===== src/rtl/result_serializer_pkg.sv =====
`default_nettype none
// ============================================================================
// Module  : result_serializer_pkg
// Brief   : Shared types and constants for the result serializer slice.
// Rev     : 1.0 - initial release
// ============================================================================
package result_serializer_pkg;

    localparam int RS_WIDTH = 33;

    // x^33 + x^13 + 1
    localparam logic [32:0] MISR_POLY = 33'h0_0000_2001;

    typedef enum logic [1:0] {
        ST_IDLE  = 2'd0,
        ST_SHIFT = 2'd1,
        ST_DONE  = 2'd2
    } state_t;

endpackage : result_serializer_pkg
`default_nettype wire


===== src/rtl/result_serializer_if.sv =====
`default_nettype none
// ============================================================================
// Module  : result_serializer_if
// Brief   : Capture/serial-out bundle; signature exists only with
//           RESULT_SERIALIZER_MISR_EN defined.
// Rev     : 1.0 - initial release
// ============================================================================
interface result_serializer_if #(
    parameter int WIDTH = result_serializer_pkg::RS_WIDTH
);
    logic [WIDTH-1:0] dst;          // dst[0] is dst0 (LSB)
    logic             capture;
    logic             busy;
    logic             dout;
    logic             dout_valid;
    logic             dout_ready;
    logic             done;
`ifdef RESULT_SERIALIZER_MISR_EN
    logic [WIDTH-1:0] signature;
`endif

    modport master (
        input  dst, capture, dout_ready,
        output busy, dout, dout_valid, done
`ifdef RESULT_SERIALIZER_MISR_EN
        , output signature
`endif
    );

    modport slave (
        output dst, capture, dout_ready,
        input  busy, dout, dout_valid, done
`ifdef RESULT_SERIALIZER_MISR_EN
        , input signature
`endif
    );

endinterface : result_serializer_if
`default_nettype wire


===== src/rtl/result_serializer_misr_serial.sv =====
`default_nettype none
// ============================================================================
// Module  : misr_serial
// Brief   : Single-input MISR; folds one bit into bit 0 per enabled cycle.
// Rev     : 1.0 - initial release
// ============================================================================
module misr_serial
    import result_serializer_pkg::*;
#(
    parameter int               WIDTH = RS_WIDTH,
    parameter logic [WIDTH-1:0] POLY  = WIDTH'(MISR_POLY)
) (
    input  wire logic             clk,
    input  wire logic             rst_n,
    input  wire logic             en,
    input  wire logic             din,
    output logic      [WIDTH-1:0] sig
);

    logic [WIDTH-1:0] r_sig;
    logic [WIDTH-1:0] w_fb;

    assign w_fb = r_sig[WIDTH-1] ? POLY : '0;

    always_ff @(posedge clk or negedge rst_n) begin
        if (!rst_n) begin
            r_sig <= '0;
        end else if (en) begin
            r_sig <= {r_sig[WIDTH-2:0], 1'b0} ^ w_fb ^ {{(WIDTH-1){1'b0}}, din};
        end
    end

    assign sig = r_sig;

endmodule : misr_serial
`default_nettype wire


===== src/rtl/result_serializer.sv =====
`default_nettype none
// ============================================================================
// Module  : result_serializer
// Brief   : Latches a WIDTH-bit result and shifts it out LSB first over a
//           valid/ready link. Optional MISR: RESULT_SERIALIZER_MISR_EN.
// Rev     : 1.0 - initial release
// ============================================================================
module result_serializer
    import result_serializer_pkg::*;
#(
    parameter int WIDTH = RS_WIDTH,
    parameter int CNT_W = 6
) (
    input  wire logic          clk,
    input  wire logic          rst_n,
    result_serializer_if.master bus
);

    state_t           r_state;
    state_t           w_next;
    logic [WIDTH-1:0] r_sreg;
    logic [CNT_W-1:0] r_cnt;
    logic             w_xfer;
    logic             w_last;
    logic             w_load;

    assign w_xfer = (r_state == ST_SHIFT) && bus.dout_ready;
    assign w_last = (r_cnt == CNT_W'(WIDTH - 1));
    assign w_load = (r_state == ST_IDLE) && bus.capture;

    always_ff @(posedge clk or negedge rst_n) begin
        if (!rst_n) begin
            r_state <= ST_IDLE;
        end else begin
            r_state <= w_next;
        end
    end

    always_comb begin
        w_next = r_state;
        case (r_state)
            ST_IDLE:  if (bus.capture)     w_next = ST_SHIFT;
            ST_SHIFT: if (w_xfer && w_last) w_next = ST_DONE;
            ST_DONE:                        w_next = ST_IDLE;
            default:                        w_next = ST_IDLE;
        endcase
    end

    always_comb begin
        bus.busy       = 1'b0;
        bus.dout       = 1'b0;
        bus.dout_valid = 1'b0;
        bus.done       = 1'b0;
        case (r_state)
            ST_SHIFT: begin
                bus.busy       = 1'b1;
                bus.dout       = r_sreg[0];
                bus.dout_valid = 1'b1;
            end
            ST_DONE: begin
                bus.busy = 1'b1;
                bus.done = 1'b1;
            end
            default: ;
        endcase
    end

    // Shift register and bit counter only move on an accepted bit.
    always_ff @(posedge clk or negedge rst_n) begin
        if (!rst_n) begin
            r_sreg <= '0;
            r_cnt  <= '0;
        end else if (w_load) begin
            r_sreg <= bus.dst;
            r_cnt  <= '0;
        end else if (w_xfer) begin
            r_sreg <= {1'b0, r_sreg[WIDTH-1:1]};
            r_cnt  <= r_cnt + CNT_W'(1);
        end
    end

`ifdef RESULT_SERIALIZER_MISR_EN
    misr_serial #(
        .WIDTH (WIDTH),
        .POLY  (WIDTH'(MISR_POLY))
    ) u_misr (
        .clk   (clk),
        .rst_n (rst_n),
        .en    (w_xfer),
        .din   (r_sreg[0]),
        .sig   (bus.signature)
    );
`endif

endmodule : result_serializer
`default_nettype wire


===== src/flat_wrapper.sv =====
// flat-port wrapper written by rule: the top's interface ports become plain ports
module result_serializer_flat import result_serializer_pkg::*;
#(
    parameter int WIDTH = RS_WIDTH,
    parameter int CNT_W = 6
)
  (clk, rst_n, bus_dst, bus_capture, bus_dout_ready, bus_busy, bus_dout, bus_dout_valid, bus_done);
  result_serializer_if #(.WIDTH(WIDTH)) bus_i ();
  input  wire logic clk;
  input  wire logic rst_n;
  input wire logic [$bits(bus_i.dst)-1:0] bus_dst;
  input wire logic [$bits(bus_i.capture)-1:0] bus_capture;
  input wire logic [$bits(bus_i.dout_ready)-1:0] bus_dout_ready;
  output wire logic [$bits(bus_i.busy)-1:0] bus_busy;
  output wire logic [$bits(bus_i.dout)-1:0] bus_dout;
  output wire logic [$bits(bus_i.dout_valid)-1:0] bus_dout_valid;
  output wire logic [$bits(bus_i.done)-1:0] bus_done;
  assign bus_i.dst = bus_dst;
  assign bus_i.capture = bus_capture;
  assign bus_i.dout_ready = bus_dout_ready;
  assign bus_busy = bus_i.busy;
  assign bus_dout = bus_i.dout;
  assign bus_dout_valid = bus_i.dout_valid;
  assign bus_done = bus_i.done;
  result_serializer #(.WIDTH(WIDTH), .CNT_W(CNT_W)) u_core (.clk(clk), .rst_n(rst_n), .bus(bus_i));
endmodule

===== config.mk =====
export PLATFORM = asap7
export DESIGN_NAME = result_serializer_flat
export DESIGN_NICKNAME = d
export VERILOG_FILES = /design/src/rtl/result_serializer_pkg.sv /design/src/rtl/result_serializer_if.sv /design/src/rtl/result_serializer_misr_serial.sv /design/src/rtl/result_serializer.sv /design/src/flat_wrapper.sv
export SDC_FILE = /design/constraint.sdc
export NUM_CORES = 1
export LEC_CHECK = 0
export BUFFER_PORTS_ARGS = -buffer_cell BUFx2_ASAP7_75t_R
export CAP_MARGIN = 20
export CELL_PAD_IN_SITES_DETAIL_PLACEMENT = 2
export CELL_PAD_IN_SITES_GLOBAL_PLACEMENT = 2
export CORE_MARGIN = 1
export CORE_UTILIZATION = 35
export CORNER = TC
export DETAILED_ROUTE_END_ITERATION = 7
export PLACE_DENSITY = 0.78
export SKIP_CTS_REPAIR_TIMING = 1
export SYNTH_ARGS = -nofsm -noshare
export SYNTH_HDL_FRONTEND = slang
export SYNTH_SLANG_ARGS = --single-unit

===== constraint.sdc =====
# times in ps, capacitances in fF
create_clock -name clk -period 230 [get_ports clk]
set_clock_uncertainty 10 [all_clocks]
set_input_delay 34.5 -clock clk [delete_from_list [all_inputs] [get_ports clk]]
set_output_delay 34.5 -clock clk [all_outputs]
set_load 0.5 [all_outputs]

# Word level (Yosys, flattened, before mapping)

Cells that the tools add are included.

Add/sub/neg operators: 1
Equality and inequality tests: 5
Muxes and demuxes: 11
Reduce and logical (&&, ||, !) cells: 7

Operators with widths:

| cell                                                 | number |
|---|---|
| two-way mux 33 bit                                   | 2 |
| two-way mux 6 bit                                    | 2 |
| adder 6 x 1 -> 6 bit (second input constant)         | 1 |
| equality test 6 bit (second input constant)          | 1 |
| two-way mux 1 bit                                    | 4 |
| two-way mux 2 bit                                    | 2 |
| != test 2 bit (second input constant)                | 2 |
| case mux 2 bit (2 select lines)                      | 1 |
| logical AND 1 bit                                    | 3 |
| equality test 2 x 1 -> 1 bit (second input constant) | 1 |
| equality test 2 bit (second input constant)          | 1 |
| zero test 2 bit                                      | 1 |
| AND reduction 2 bit                                  | 1 |
| nonzero test 2 bit                                   | 1 |
| OR reduction 2 bit                                   | 1 |

Flip-flop bits (word level): 41
Output and inout bits: 4
Logic and storage cells: 27

# Logic depth before layout (Yosys ltp)

Gate-level depths: netlist of the first run.

Depth in word-level cells: 5
Gate-level depth with buffers: 6
Depth with buffers taken out: 4

# Worst setup path before layout of the first run

No wires, ideal clock.

Path type: reg-to-reg
Start: reg u_core.r_state[1]
End: reg u_core.r_sreg[10]
Data arrival time: 211.3 ps
Required time: 201.1 ps
Slack: -10.2 ps
Cell stages (with the launch flop): 6
Path buffers: 2
Cell sequence: DFFASRHQNx1 AND3x4 BUFx3 BUFx4f AOI21x1 AO22x2

Longest elaborated chain between the ends: 3
Elaborated cells between the ends (all ways): 6
Classes of those cells: eq/ne (1); mux (1); reduce/logical (4)

RTL lines:

| item                                                                      | RTL line                                         | text |
|---|---|---|
| from (decl)                                                               | result_serializer.sv:19                          | `state_t r_state;` |
| from (signal assigned)                                                    | result_serializer.sv:35                          | `r_state <= w_next;` |
| equality test 2 x 1 -> 1 bit or zero test 2 bit (tied branches)           | result_serializer.sv:27, result_serializer.sv:29 |  |
| logical AND 1 bit, on equally long branches                               | result_serializer.sv:27, result_serializer.sv:29 |  |
| nonzero test 2 bit (no source line) or two-way mux 33 bit (tied branches) | -                                                |  |
| to (signal assigned)                                                      | result_serializer.sv:74                          | `r_sreg <= bus.dst;` |
| to (signal assigned)                                                      | result_serializer.sv:77                          | `r_sreg <= {1'b0, r_sreg[WIDTH-1:1]};` |
| to (decl)                                                                 | result_serializer.sv:21                          | `logic [WIDTH-1:0] r_sreg;` |

Several ways; a longest one is shown, not always the timed one.
A chain may end at the register's enable or synchronous reset.

# Final worst setup path of the first run

Start: reg u_core.r_state[1]
End: out bus_busy

Longest elaborated chain between the ends: 3
Elaborated cells between the ends (all ways): 4
Classes of those cells: eq/ne (2); mux (1); reduce/logical (1)

RTL lines:

| item                                                                | RTL line                | text |
|---|---|---|
| equality test 2 bit or equality test 2 x 1 -> 1 bit (tied branches) | result_serializer.sv:54 | `case (r_state)` |
| OR reduction 2 bit (no source line) *                               | -                       |  |
| two-way mux 1 bit *                                                 | result_serializer.sv:54 |  |
| to (decl)                                                           | flat_wrapper.sv:14      | `output wire logic [$bits(bus_i.busy)-1:0] bus_busy;` |

Mark *: on every way between the ends. The rest lies on a longest branch, timed or not.

==> impl_metrics.xml, run 1 <==
<?xml version="1.0" encoding="UTF-8"?>
<metrics>
  <group name="job">
    <metric name="cap_viol_max_count" unit="">0</metric>
  </group>
  <group name="worst_setup_path">
    <metric name="cpMaxStageDelayCell" unit="">DFFASRHQNx1_ASAP7_75t_R</metric>
    <metric name="timing.setup.critical_path_class" unit="">reg2out</metric>
    <metric name="reg2regPathDepth" unit="">5</metric>
    <metric name="timing.critical_path.slowest_cell_delay" unit="ps">72</metric>
    <metric name="setup.worst_path.end_class" unit="">output port</metric>
    <metric name="path_cells" unit="">BUFx3 -&gt; INVx3 -&gt; AND2x4 -&gt; OR2x2 -&gt; BUFx3</metric>
    <metric name="reg2reg_from" unit="">u_core.r_state[0]</metric>
    <metric name="path_common_cell" unit="">BUFx3_ASAP7_75t_R</metric>
    <metric name="critical_path_required" unit="ps">186</metric>
    <metric name="setup.worst_path.start_class" unit="">flip-flop</metric>
    <metric name="r2r_end" unit="">u_core.r_sreg[7]</metric>
    <metric name="timing.critical_path.fanout_max" unit="">4</metric>
    <metric name="worst-r2r-setup-slack" unit="ps">-32</metric>
    <metric name="critical_path_arrival" unit="ps">223</metric>
  </group>
  <group name="floorplan">
    <metric name="core.rowCount" unit="">33</metric>
    <metric name="design.core.area" unit="µm²">81.8</metric>
    <metric name="die-area" unit="µm²">126</metric>
    <metric name="die_width" unit="µm">11.2</metric>
    <metric name="initial_core_util" unit="%">36.6</metric>
    <metric name="overall_die_height" unit="µm">11.2</metric>
    <metric name="io_pins" unit="">41</metric>
  </group>
  <group name="clock_network">
    <metric name="numCtsBuffers" unit="">5</metric>
    <metric name="cts_htree_levels" unit="">2</metric>
    <metric name="bufs_on_longest_clock_path" unit="">2</metric>
    <metric name="ctsRootBufferMaster" unit="">BUFx2_ASAP7_75t_R</metric>
    <metric name="cts_tree" unit="">built</metric>
    <metric name="clk_pin_slew_worst_paths" unit="ps">42</metric>
    <metric name="numClockSinks" unit="">41</metric>
    <metric name="worst_skew_pair.late_latency" unit="ps">56</metric>
  </group>
  <group name="power_and_ir_drop">
    <metric name="power_frac_comb" unit="%">47.8</metric>
    <metric name="powerDensity" unit="nW/µm²">22700</metric>
    <metric name="netSwitchingFraction" unit="%">36.7</metric>
    <metric name="clkPwrFrac" unit="%">11.4</metric>
    <metric name="power_report.internal_total" unit="mW">0.646</metric>
    <metric name="power" unit="mW">1.02</metric>
    <metric name="p_leak" unit="nW">33.1</metric>
    <metric name="peak_supply_drop" unit="µV">5160</metric>
    <metric name="power_switching" unit="mW">0.374</metric>
    <metric name="seq_power_share" unit="%">40.8</metric>
  </group>
  <group name="status">
    <metric name="failed_checks" unit="">setup timing</metric>
    <metric name="status" unit="">finished with violations</metric>
  </group>
  <group name="worst_hold_path">
    <metric name="worst_hold_startpoint" unit="">bus_dst[22]</metric>
    <metric name="worst_hold_path.num_cells" unit="">3</metric>
    <metric name="hold_path_class" unit="">in2reg</metric>
    <metric name="hold_end" unit="">u_core.r_sreg[22]</metric>
  </group>
  <group name="layout">
    <metric name="flow.area_growth_from_synthesis" unit="%">50.4</metric>
    <metric name="fillerInstances" unit="">556</metric>
    <metric name="most_common_library_cell_in_the_layout_ignoring_fill_and_taps" unit="">BUFx2_ASAP7_75t_R</metric>
    <metric name="stdcell_count" unit="">410</metric>
    <metric name="area_of_combinational_cells_with_multiple_inputs" unit="µm²">13.5</metric>
    <metric name="antenna_cells" unit="">0</metric>
    <metric name="layout_common_cells" unit="">BUFx2_ASAP7_75t_R, DFFASRHQNx1_ASAP7_75t_R, TIEHIx1_ASAP7_75t_R</metric>
    <metric name="layout-drive-gt1-share" unit="%">51.5</metric>
    <metric name="design.final.nets" unit="">380</metric>
    <metric name="ff_latch_area" unit="µm²">15.5</metric>
  </group>
  <group name="placed_design">
    <metric name="detailed_place_hpwl" unit="µm">472</metric>
    <metric name="placedCellCount" unit="">331</metric>
    <metric name="gp_congestion" unit="">0.517</metric>
    <metric name="buffer_ports.inserted" unit="">40</metric>
  </group>
  <group name="synth">
    <metric name="dominantRegCellSynth" unit="">DFFASRHQNx1_ASAP7_75t_R</metric>
    <metric name="netlist-cell-type-count" unit="">30</metric>
    <metric name="yosys_register_bits" unit="">41</metric>
    <metric name="async_reset_ff_share" unit="%">100</metric>
    <metric name="mean_post_synth_cell_area" unit="µm²">0.168</metric>
    <metric name="mapped_cells" unit="">178</metric>
    <metric name="yosys_warnings" unit="">1</metric>
    <metric name="synth_area" unit="µm²">29.9</metric>
    <metric name="ys_seq_area_share" unit="%">52.0</metric>
  </group>
  <group name="timing">
    <metric name="holdWs" unit="ps">4.26</metric>
    <metric name="finalMaxSlewViolations" unit="">0</metric>
    <metric name="setup_violations" unit="">41</metric>
    <metric name="worst-slew-pin-transition" unit="ps">89.2</metric>
    <metric name="fin_setup_tns" unit="ps">-866</metric>
    <metric name="period_minus_slack" unit="ps">267</metric>
    <metric name="slack_of_the_critical_path" unit="ps">-37.2</metric>
    <metric name="grt_setup_unrepaired" unit="">yes</metric>
    <metric name="max-slew-margin-rel" unit="%">72.1</metric>
    <metric name="post-route-period-util" unit="%">116</metric>
    <metric name="report.final.hold_viol_count" unit="">0</metric>
    <metric name="timing.fmax" unit="MHz">3740</metric>
  </group>
  <group name="drt">
    <metric name="detail_route.wirelength" unit="µm">867</metric>
    <metric name="vias_per_cell" unit="">6.12</metric>
    <metric name="detail_route.iter0.violations" unit="">69</metric>
    <metric name="post-route-drc-count" unit="">0</metric>
    <metric name="total_number_of_vias" unit="">2508</metric>
    <metric name="drt.antenna.violating_nets" unit="">0</metric>
    <metric name="drt_pre_antenna_iters" unit="">2</metric>
    <metric name="routedWlPerCell" unit="µm">2.11</metric>
  </group>
  <group name="global_routing">
    <metric name="groute.usage.overall" unit="%">6.46</metric>
    <metric name="grt_overflow" unit="">0</metric>
    <metric name="global_route_wire_length_before_repair" unit="µm">1020</metric>
    <metric name="grt_start_max_net_pins" unit="">23</metric>
    <metric name="first_global_vias" unit="">2152</metric>
  </group>
</metrics>
## cell type report
type / instances / area share (%)
Clock buffer: 6 / 1.26
Clock inverter: 2 / 0.324
Inverter: 17 / 1.85
Multi-Input combinational cell: 109 / 29.9
Sequential cell: 41 / 34.6
Tap cell: 66 / 4.28
Tie cell: 41 / 3.99
Timing Repair Buffer: 128 / 23.8
## through the flow
step           setup slack [ps]  instance area [µm²]  util [%]
6_report                  -37.2                 45.0      55.0
2_1_floorplan             -7.19                 31.9         -
3_3_place_gp             0.0605                 37.2      45.5
3_5_place_dp              -2.03                 37.2      45.5
4_1_cts                   -55.6                 37.9      46.4
5_1_grt                   -46.3                 45.0      55.0
## synth_stat cells (2+ instances only)
cell	instances	area share, %
DFFASRHQNx1_ASAP7_75t_R	41	52
AO221x1_ASAP7_75t_R	18	8.8
NOR2x1_ASAP7_75t_R	18	5.3
AOI21x1_ASAP7_75t_R	15	5.9
INVx1_ASAP7_75t_R	15	2.2
NAND2x1_ASAP7_75t_R	13	3.8
AO22x2_ASAP7_75t_R	12	5.9
AND2x2_ASAP7_75t_R	5	1.5
AND3x1_ASAP7_75t_R	4	1.2
BUFx2_ASAP7_75t_R	4	0.98
BUFx3_ASAP7_75t_R	4	1.2
OAI21x1_ASAP7_75t_R	4	1.6
BUFx6f_ASAP7_75t_R	3	1.5
AND4x1_ASAP7_75t_R	2	0.68
AO22x1_ASAP7_75t_R	2	0.88
INVx2_ASAP7_75t_R	2	0.39
OR3x1_ASAP7_75t_R	2	0.59
OR4x1_ASAP7_75t_R	2	0.68
## worst max-delay path, delay by kind of cell, from the launching register on
kind	cells	cell delay, ps
buffers and inverters	3	51
DFF	1	72
and+or+nand+nor	2	43
## state kept, by name (all words and copies together), names as in the netlist
| register | flops |
|---|---|
| u_core.r_sreg | 33 |
| u_core.r_cnt | 6 |
| u_core.r_state | 2 |
## power by group through the flow
stage                     registers, mW  logic (mW)  clock network [mW]
after global placement            0.410       0.391                   0
after global routing              0.421       0.510               0.125
after detailed placement          0.411       0.396                   0
after CTS                         0.404       0.397               0.121
final                             0.416       0.487               0.117
after floorplan                   0.411       0.319                   0
## cell families after synthesis
kind of cell	Yosys count	synth area share, %
DFF	41	52.0
xor gates and xnor gates	2	1.07
and+or+nand+nor	51	15.8
buffers and inverters	29	6.58
other	1	0.146
AOI/OAI and AO/OA	54	24.4
## worst max path at each step
stage               depth (start not counted)         startpoint                end  slack (ps)
finish                                      5  u_core.r_state[1]           bus_busy         -37
global route                                4  u_core.r_state[0]           bus_dout         -46
CTS                                         4  u_core.r_state[1]           bus_busy         -56
detailed placement                          4  u_core.r_state[0]  u_core.r_sreg[13]          -2
global placement                            4  u_core.r_state[1]   u_core.r_sreg[9]        0.06
floorplan                                   4    u_core.r_cnt[0]    u_core.r_cnt[5]          -7
## layer usage
layer  vias to the layer above  GRT usage, %  routed length, µm
M6                           0             0                  0
M2                        1404          14.6                308
M1                         922             -                  -
M5                           0          2.65                 31
M3                         153          12.5                456
M4                          29          2.00                 70
M7                           -             0                  0
Note: power is estimated with default switching activity, not from simulation.
==> run 2, diff against run 1 <==
--- a/config.mk
+++ b/config.mk
@@ -7,13 +7,11 @@
 export LEC_CHECK = 0
 export BUFFER_PORTS_ARGS = -buffer_cell BUFx2_ASAP7_75t_R
 export CAP_MARGIN = 20
-export CELL_PAD_IN_SITES_DETAIL_PLACEMENT = 2
-export CELL_PAD_IN_SITES_GLOBAL_PLACEMENT = 2
 export CORE_MARGIN = 1
-export CORE_UTILIZATION = 35
+export CORE_UTILIZATION = 51
 export CORNER = TC
 export DETAILED_ROUTE_END_ITERATION = 7
-export PLACE_DENSITY = 0.78
+export PLACE_DENSITY = 0.79
 export SKIP_CTS_REPAIR_TIMING = 1
 export SYNTH_ARGS = -nofsm -noshare
 export SYNTH_HDL_FRONTEND = slang
==> run 2 against run 1 <==
Effect of this change: the flow still finishes with violations (setup timing); via count is 6.2% lower; register-to-register slack better by 20 ps; clock power is 5% lower; first-iteration DRC count is 51% higher; fmax is 0.96% lower; die area is 26% lower; core utilization is 18 points higher; flip-flop and latch count stayed put; clock-buffer cell count stayed put; power is 5.9% lower; non-clock buffer count is 24 lower; worst setup slack worse by 2.6 ps; largest power group unchanged.
==> impl_metrics.xml, run 2 (same netlist as run 1, synthesis figures left out) <==
<?xml version="1.0" encoding="UTF-8"?>
<metrics>
  <group name="status">
    <metric name="status" unit="">finished with violations</metric>
    <metric name="failed_checks" unit="">setup timing</metric>
  </group>
  <group name="worst_setup_path">
    <metric name="timing.critical_path.fanout_max" unit="">5</metric>
    <metric name="path_common_cell" unit="">BUFx3_ASAP7_75t_R</metric>
    <metric name="timing.setup.critical_path_class" unit="">reg2out</metric>
    <metric name="path_cells" unit="">INVx1 -&gt; BUFx3 -&gt; AND2x4 -&gt; OR2x2 -&gt; BUFx3</metric>
    <metric name="setup.worst_path.start_class" unit="">flip-flop</metric>
    <metric name="cpMaxStageDelayCell" unit="">DFFASRHQNx1_ASAP7_75t_R</metric>
    <metric name="sum_of_buffers_and_inverters_on_the_critical_path" unit="">3</metric>
    <metric name="timing.critical_path.slowest_cell_delay" unit="ps">71</metric>
    <metric name="setup.worst_path.end_class" unit="">output port</metric>
    <metric name="critical-path-top-delay-family" unit="">flip-flops</metric>
    <metric name="critical_path_arrival" unit="ps">225</metric>
    <metric name="critical_path_required" unit="ps">186</metric>
  </group>
  <group name="clock_network">
    <metric name="cts_tree" unit="">built</metric>
    <metric name="clk_pin_slew_worst_paths" unit="ps">40</metric>
    <metric name="numClockSinks" unit="">41</metric>
    <metric name="numCtsBuffers" unit="">5</metric>
    <metric name="cts_htree_levels" unit="">2</metric>
    <metric name="ctsRootBufferMaster" unit="">BUFx2_ASAP7_75t_R</metric>
    <metric name="bufs_on_longest_clock_path" unit="">2</metric>
    <metric name="worst_skew_pair.late_latency" unit="ps">55</metric>
  </group>
  <group name="timing">
    <metric name="slack_of_the_critical_path" unit="ps">-39.8</metric>
    <metric name="fin_setup_tns" unit="ps">-273</metric>
    <metric name="setup_violations" unit="">37</metric>
    <metric name="post-route-period-util" unit="%">117</metric>
    <metric name="period_minus_slack" unit="ps">270</metric>
    <metric name="max-slew-margin-rel" unit="%">44.1</metric>
    <metric name="grt_setup_unrepaired" unit="">yes</metric>
    <metric name="worst-slew-pin-transition" unit="ps">179</metric>
    <metric name="timing.fmax" unit="MHz">3710</metric>
    <metric name="report.final.hold_viol_count" unit="">0</metric>
    <metric name="finalMaxSlewViolations" unit="">0</metric>
  </group>
  <group name="layout">
    <metric name="antenna_cells" unit="">0</metric>
    <metric name="largest-register" unit="">u_core.r_sreg</metric>
    <metric name="layout-drive-gt1-share" unit="%">46.2</metric>
    <metric name="largest_register_ffs" unit="">33</metric>
    <metric name="fillerInstances" unit="">288</metric>
    <metric name="largest_registers" unit="">u_core.r_sreg x33, u_core.r_cnt x6, u_core.r_state x2</metric>
    <metric name="flow.area_growth_from_synthesis" unit="%">39.8</metric>
    <metric name="stdcell_area" unit="µm²">41.8</metric>
    <metric name="layout_common_cells" unit="">BUFx2_ASAP7_75t_R, DFFASRHQNx1_ASAP7_75t_R, TIEHIx1_ASAP7_75t_R</metric>
    <metric name="stdcell_count" unit="">374</metric>
    <metric name="design.final.nets" unit="">355</metric>
    <metric name="most_common_library_cell_in_the_layout_ignoring_fill_and_taps" unit="">BUFx2_ASAP7_75t_R</metric>
  </group>
  <group name="floorplan">
    <metric name="io_pins" unit="">41</metric>
    <metric name="design.core.area" unit="µm²">57.6</metric>
    <metric name="die_width" unit="µm">9.66</metric>
    <metric name="core.rowCount" unit="">28</metric>
    <metric name="initial_core_util" unit="%">52.0</metric>
    <metric name="overall_die_height" unit="µm">9.66</metric>
    <metric name="die-area" unit="µm²">93.3</metric>
  </group>
  <group name="drt">
    <metric name="drt.antenna.violating_nets" unit="">0</metric>
    <metric name="detail_route.wirelength" unit="µm">608</metric>
    <metric name="wl_m2" unit="µm">206</metric>
    <metric name="detail_route.iter0.violations" unit="">104</metric>
    <metric name="total_number_of_vias" unit="">2352</metric>
    <metric name="m3_wirelength" unit="µm">305</metric>
    <metric name="drt_pre_antenna_iters" unit="">4</metric>
    <metric name="detailroute.wirelength.m4" unit="µm">67</metric>
    <metric name="vias_per_cell" unit="">6.29</metric>
    <metric name="routedWlPerCell" unit="µm">1.63</metric>
    <metric name="post-route-drc-count" unit="">0</metric>
  </group>
  <group name="global_routing">
    <metric name="first_global_vias" unit="">1969</metric>
    <metric name="groute.usage.overall" unit="%">7.62</metric>
    <metric name="global_route_wire_length_before_repair" unit="µm">877</metric>
    <metric name="grt_start_max_net_pins" unit="">42</metric>
    <metric name="grt_overflow" unit="">0</metric>
  </group>
  <group name="worst_hold_path">
    <metric name="hold_path_class" unit="">in2reg</metric>
  </group>
  <group name="job">
    <metric name="cap_viol_max_count" unit="">0</metric>
  </group>
  <group name="placed_design">
    <metric name="detailed_place_hpwl" unit="µm">405</metric>
    <metric name="buffer_ports.inserted" unit="">40</metric>
    <metric name="dpl-instance-area" unit="µm²">36.7</metric>
    <metric name="placedCellCount" unit="">318</metric>
    <metric name="gp_congestion" unit="">0.517</metric>
  </group>
  <group name="power_and_ir_drop">
    <metric name="peak_supply_drop" unit="µV">6980</metric>
    <metric name="powerDensity" unit="nW/µm²">23000</metric>
    <metric name="p_leak" unit="nW">28.9</metric>
  </group>
</metrics>
run 2: changes by cell type in the layout (fill, tap and decap cells not counted), sizes merged:
| cell | change |
|---|---|
| BUF | -24 |
| AO31 | -1 |
| INV | -1 |
run 2: path summary, 6_finish.rpt:
check / from / end / slack (ps) / cells after the start
setup / recovery: u_core.r_state[0] / bus_busy / -40 / 5
hold reg to reg: u_core.r_sreg[1] / u_core.r_sreg[1] / 48 / 1
max in group asynchronous: rst_n / u_core.r_state[0] / 157 / 2
setup reg to reg: u_core.r_state[0] / u_core.r_cnt[1] / -12 / 5
hold / removal: bus_dst[2] / u_core.r_sreg[2] / 3 / 3
min in group asynchronous: rst_n / u_core.r_sreg[22] / 10 / 2
run 2: area by class of cell:
class,count,area (µm²),area share [%]
well taps,56,1.63,3.91
flip-flops and latches,41,15.5,37.2
repair buffers,104,8.38,20.0
multi-input cells,108,13.0,31.2
clock inverters,1,0.0729,0.174
tie cells,41,1.79,4.29
inverters,17,0.773,1.85
clock buffers,6,0.569,1.36
run 2: tightest hold or removal path, cell delays in order:
cell                delay [ps]
BUFx2_ASAP7_75t_R           15
BUFx2_ASAP7_75t_R           17
AO22x1_ASAP7_75t_R          21
run 2: metal layers:
metal / part of all wire (%) / vias to the layer above / global-route usage, %
M1: - / 868 / -
M2: 34 / 1265 / 17.5
M3: 50 / 182 / 14.8
M4: 11 / 37 / 2.45
M5: 4.8 / 0 / 2.60
M6: 0 / 0 / 0
M7: 0 / - / 0
run 2: stage by stage:
stage	hold WS (ps)	utilization, %	worst slack, ps	total power, mW
6_report	2.52	72.6	-39.8	0.960
2_1_floorplan	3.34	-	-7.19	0.730
5_1_grt	0.438	72.6	-48.4	0.989
3_5_place_dp	50.2	63.7	4.14	0.798
3_3_place_gp	49.9	63.7	3.88	0.792
4_1_cts	-17.3	64.8	-59.4	0.904
run 2: power breakdown:
part / total [mW] / switching [mW] / internal (mW)
Combinational: 0.438 / 0.195 / 0.243
Clock: 0.111 / 0.0687 / 0.0423
Sequential: 0.411 / 0.0780 / 0.333
Total: 0.960 / 0.342 / 0.619
==> run 3, diff against run 2 <==
--- a/config.mk
+++ b/config.mk
@@ -8,10 +8,11 @@
 export BUFFER_PORTS_ARGS = -buffer_cell BUFx2_ASAP7_75t_R
 export CAP_MARGIN = 20
 export CORE_MARGIN = 1
-export CORE_UTILIZATION = 51
+export CORE_UTILIZATION = 40
 export CORNER = TC
+export CTS_BUF_LIST = BUFx16f_ASAP7_75t_R
 export DETAILED_ROUTE_END_ITERATION = 7
-export PLACE_DENSITY = 0.79
+export PLACE_DENSITY = 0.65
 export SKIP_CTS_REPAIR_TIMING = 1
 export SYNTH_ARGS = -nofsm -noshare
 export SYNTH_HDL_FRONTEND = slang
==> run 3 against run 2 <==
Effect of this change: the run ends with hold timing, setup timing unresolved; critical path depth fell by 1; critical endpoint is now u_core.r_cnt[2]; non-clock buffer count shrank 39; fmax up 7.8%; sequential share of layout area rose by 1.7 points; combinational power shrank 4.8%; via count decreased by 11%; final cell count decreased by 8.8%; register-to-register slack worse by 8 ps.
==> impl_metrics.xml, run 3 (same netlist as run 1, synthesis figures left out) <==
<?xml version="1.0" encoding="UTF-8"?>
<metrics>
  <group name="timing">
    <metric name="holdWs" unit="ps">-1.98</metric>
    <metric name="period_minus_slack" unit="ps">250</metric>
    <metric name="finalMaxSlewViolations" unit="">0</metric>
    <metric name="max-slew-margin-rel" unit="%">68.1</metric>
    <metric name="post-route-period-util" unit="%">109</metric>
    <metric name="grt_setup_unrepaired" unit="">yes</metric>
    <metric name="fin_setup_tns" unit="ps">-504</metric>
    <metric name="report.final.hold_viol_count" unit="">10</metric>
    <metric name="worst-slew-pin-transition" unit="ps">102</metric>
    <metric name="timing.fmax" unit="MHz">4000</metric>
    <metric name="setup_violations" unit="">38</metric>
    <metric name="slack_of_the_critical_path" unit="ps">-20.3</metric>
  </group>
  <group name="floorplan">
    <metric name="io_pins" unit="">41</metric>
    <metric name="overall_die_height" unit="µm">10.6</metric>
    <metric name="die_width" unit="µm">10.6</metric>
    <metric name="core.rowCount" unit="">31</metric>
    <metric name="initial_core_util" unit="%">41.6</metric>
    <metric name="die-area" unit="µm²">113</metric>
    <metric name="design.core.area" unit="µm²">71.9</metric>
  </group>
  <group name="layout">
    <metric name="fillerInstances" unit="">384</metric>
    <metric name="design.final.nets" unit="">315</metric>
    <metric name="flow.area_growth_from_synthesis" unit="%">33.6</metric>
    <metric name="largest_registers" unit="">u_core.r_sreg x33, u_core.r_cnt x6, u_core.r_state x2</metric>
    <metric name="antenna_cells" unit="">0</metric>
    <metric name="largest-register" unit="">u_core.r_sreg</metric>
    <metric name="area_of_combinational_cells_with_multiple_inputs" unit="µm²">12.6</metric>
    <metric name="layout_common_cells" unit="">DFFASRHQNx1_ASAP7_75t_R, TIEHIx1_ASAP7_75t_R, BUFx2_ASAP7_75t_R</metric>
    <metric name="layout-drive-gt1-share" unit="%">36.9</metric>
    <metric name="ff_latch_area" unit="µm²">15.5</metric>
    <metric name="largest_register_ffs" unit="">33</metric>
  </group>
  <group name="worst_setup_path">
    <metric name="timing.critical_path.slowest_cell_delay" unit="ps">76</metric>
    <metric name="path_cells" unit="">BUFx3 -&gt; OR5x1 -&gt; XOR2x2 -&gt; AND2x2</metric>
    <metric name="setup.worst_path.start_class" unit="">flip-flop</metric>
    <metric name="timing.setup.critical_path_class" unit="">reg2reg</metric>
    <metric name="r2r_end" unit="">u_core.r_cnt[2]</metric>
    <metric name="sum_of_buffers_and_inverters_on_the_critical_path" unit="">1</metric>
    <metric name="critical_path_arrival" unit="ps">264</metric>
    <metric name="critical_path_required" unit="ps">243</metric>
    <metric name="startpoint" unit="">u_core.r_state[0]</metric>
    <metric name="worst-r2r-setup-slack" unit="ps">-20</metric>
    <metric name="setup.worst_path.end_class" unit="">flip-flop</metric>
    <metric name="reg2reg_from" unit="">u_core.r_state[0]</metric>
    <metric name="reg2regPathDepth" unit="">4</metric>
    <metric name="critical-path-top-delay-family" unit="">simple AND/OR/NAND/NOR gates</metric>
    <metric name="cpMaxStageDelayCell" unit="">DFFASRHQNx1_ASAP7_75t_R</metric>
    <metric name="timing.critical_path.fanout_max" unit="">5</metric>
  </group>
  <group name="worst_hold_path">
    <metric name="hold_path_class" unit="">in2async</metric>
  </group>
  <group name="global_routing">
    <metric name="first_global_vias" unit="">1988</metric>
    <metric name="groute.usage.overall" unit="%">6.46</metric>
    <metric name="grt_start_max_net_pins" unit="">23</metric>
    <metric name="global_route_wire_length_before_repair" unit="µm">930</metric>
    <metric name="grt_overflow" unit="">0</metric>
  </group>
  <group name="drt">
    <metric name="detail_route.iter0.violations" unit="">63</metric>
    <metric name="post-route-drc-count" unit="">0</metric>
    <metric name="drt_pre_antenna_iters" unit="">3</metric>
    <metric name="total_number_of_vias" unit="">2095</metric>
    <metric name="routedWlPerCell" unit="µm">1.73</metric>
    <metric name="vias_per_cell" unit="">6.14</metric>
    <metric name="drt.antenna.violating_nets" unit="">0</metric>
    <metric name="detail_route.wirelength" unit="µm">589</metric>
  </group>
  <group name="placed_design">
    <metric name="gp_congestion" unit="">0.536</metric>
    <metric name="buffer_ports.inserted" unit="">40</metric>
    <metric name="detailed_place_hpwl" unit="µm">427</metric>
    <metric name="place_ws" unit="ps">-6.70</metric>
  </group>
  <group name="status">
    <metric name="failed_checks" unit="">hold timing, setup timing</metric>
    <metric name="status" unit="">finished with violations</metric>
  </group>
  <group name="clock_network">
    <metric name="bufs_on_longest_clock_path" unit="">2</metric>
    <metric name="ctsRootBufferMaster" unit="">BUFx16f_ASAP7_75t_R</metric>
    <metric name="cts_htree_levels" unit="">2</metric>
    <metric name="clk_pin_slew_worst_paths" unit="ps">12</metric>
    <metric name="numClockSinks" unit="">41</metric>
    <metric name="cts_tree" unit="">built</metric>
    <metric name="numCtsBuffers" unit="">5</metric>
    <metric name="worst_skew_pair.late_latency" unit="ps">41</metric>
  </group>
  <group name="power_and_ir_drop">
    <metric name="powerDensity" unit="nW/µm²">26900</metric>
    <metric name="peak_supply_drop" unit="µV">6510</metric>
    <metric name="p_leak" unit="nW">27.9</metric>
  </group>
  <group name="job">
    <metric name="cap_viol_max_count" unit="">0</metric>
  </group>
</metrics>
run 3: cell types whose count changed in the layout (fill, tap and decap cells not counted), moves of 2 or more:
cell	before	now
AND2x4_ASAP7_75t_R	4	2
NAND2x2_ASAP7_75t_R	7	1
BUFx16f_ASAP7_75t_R	0	5
NAND2x1_ASAP7_75t_R	6	12
BUFx2_ASAP7_75t_R	86	39
BUFx3_ASAP7_75t_R	15	18
run 3: routing by layer:
| layer | global-route usage [%] | part of all wire (%) | wire length, µm |
|---|---|---|---|
| M2 | 15.5 | 40 | 238 |
| M3 | 11.8 | 46 | 268 |
| M4 | 1.95 | 9.0 | 53 |
| M5 | 2.59 | 4.9 | 29 |
| M6 | 0 | 0 | 0 |
| M7 | 0 | 0 | 0 |
run 3: cell type report:
cell class,count,share of cell area [%]
sequential,41,38.9
multi-input combinational,107,31.5
timing repair buffer,65,13.9
tap,62,4.53
tie,41,4.49
clock buffer,5,4.01
inverter,17,1.97
clock inverter,3,0.657
run 3: how the worst max path moves through the flow:
stage,cells past startpoint,end,slack (ps)
3_5_place_dp,5,u_core.r_sreg[16],-7
5_1_grt,5,u_core.r_sreg[12],-25
6_report,4,u_core.r_cnt[2],-20
3_3_place_gp,5,u_core.r_sreg[14],-5
2_1_floorplan,4,u_core.r_cnt[5],-7
4_1_cts,4,bus_busy,-33
run 3: worst register-to-register path, stage delays in order (launching register included):
cell and delay [ps]:
DFFASRHQNx1_ASAP7_75t_R 76, BUFx3_ASAP7_75t_R 30, OR5x1_ASAP7_75t_R 58, XOR2x2_ASAP7_75t_R 40, AND2x2_ASAP7_75t_R 19
run 3: per-stage QoR:
step | power, mW | std cells | area [µm²] | util (%) | hold WS [ps]
after floorplan | 0.730 | 218 | 31.9 | - | 3.34
after global placement | 0.799 | 327 | 37.1 | 51.7 | 44.1
after detailed placement | 0.802 | 327 | 37.1 | 51.7 | 43.7
after CTS | 1.05 | 335 | 39.0 | 54.3 | -0.701
after global routing | 1.11 | 341 | 39.9 | 55.6 | 0.529
final | 1.07 | 341 | 39.9 | 55.6 | -1.98
run 3: where the power goes:
part	switching [mW]	internal [mW]
registers	0.0717	0.337
clock network	0.0922	0.157
logic	0.186	0.231
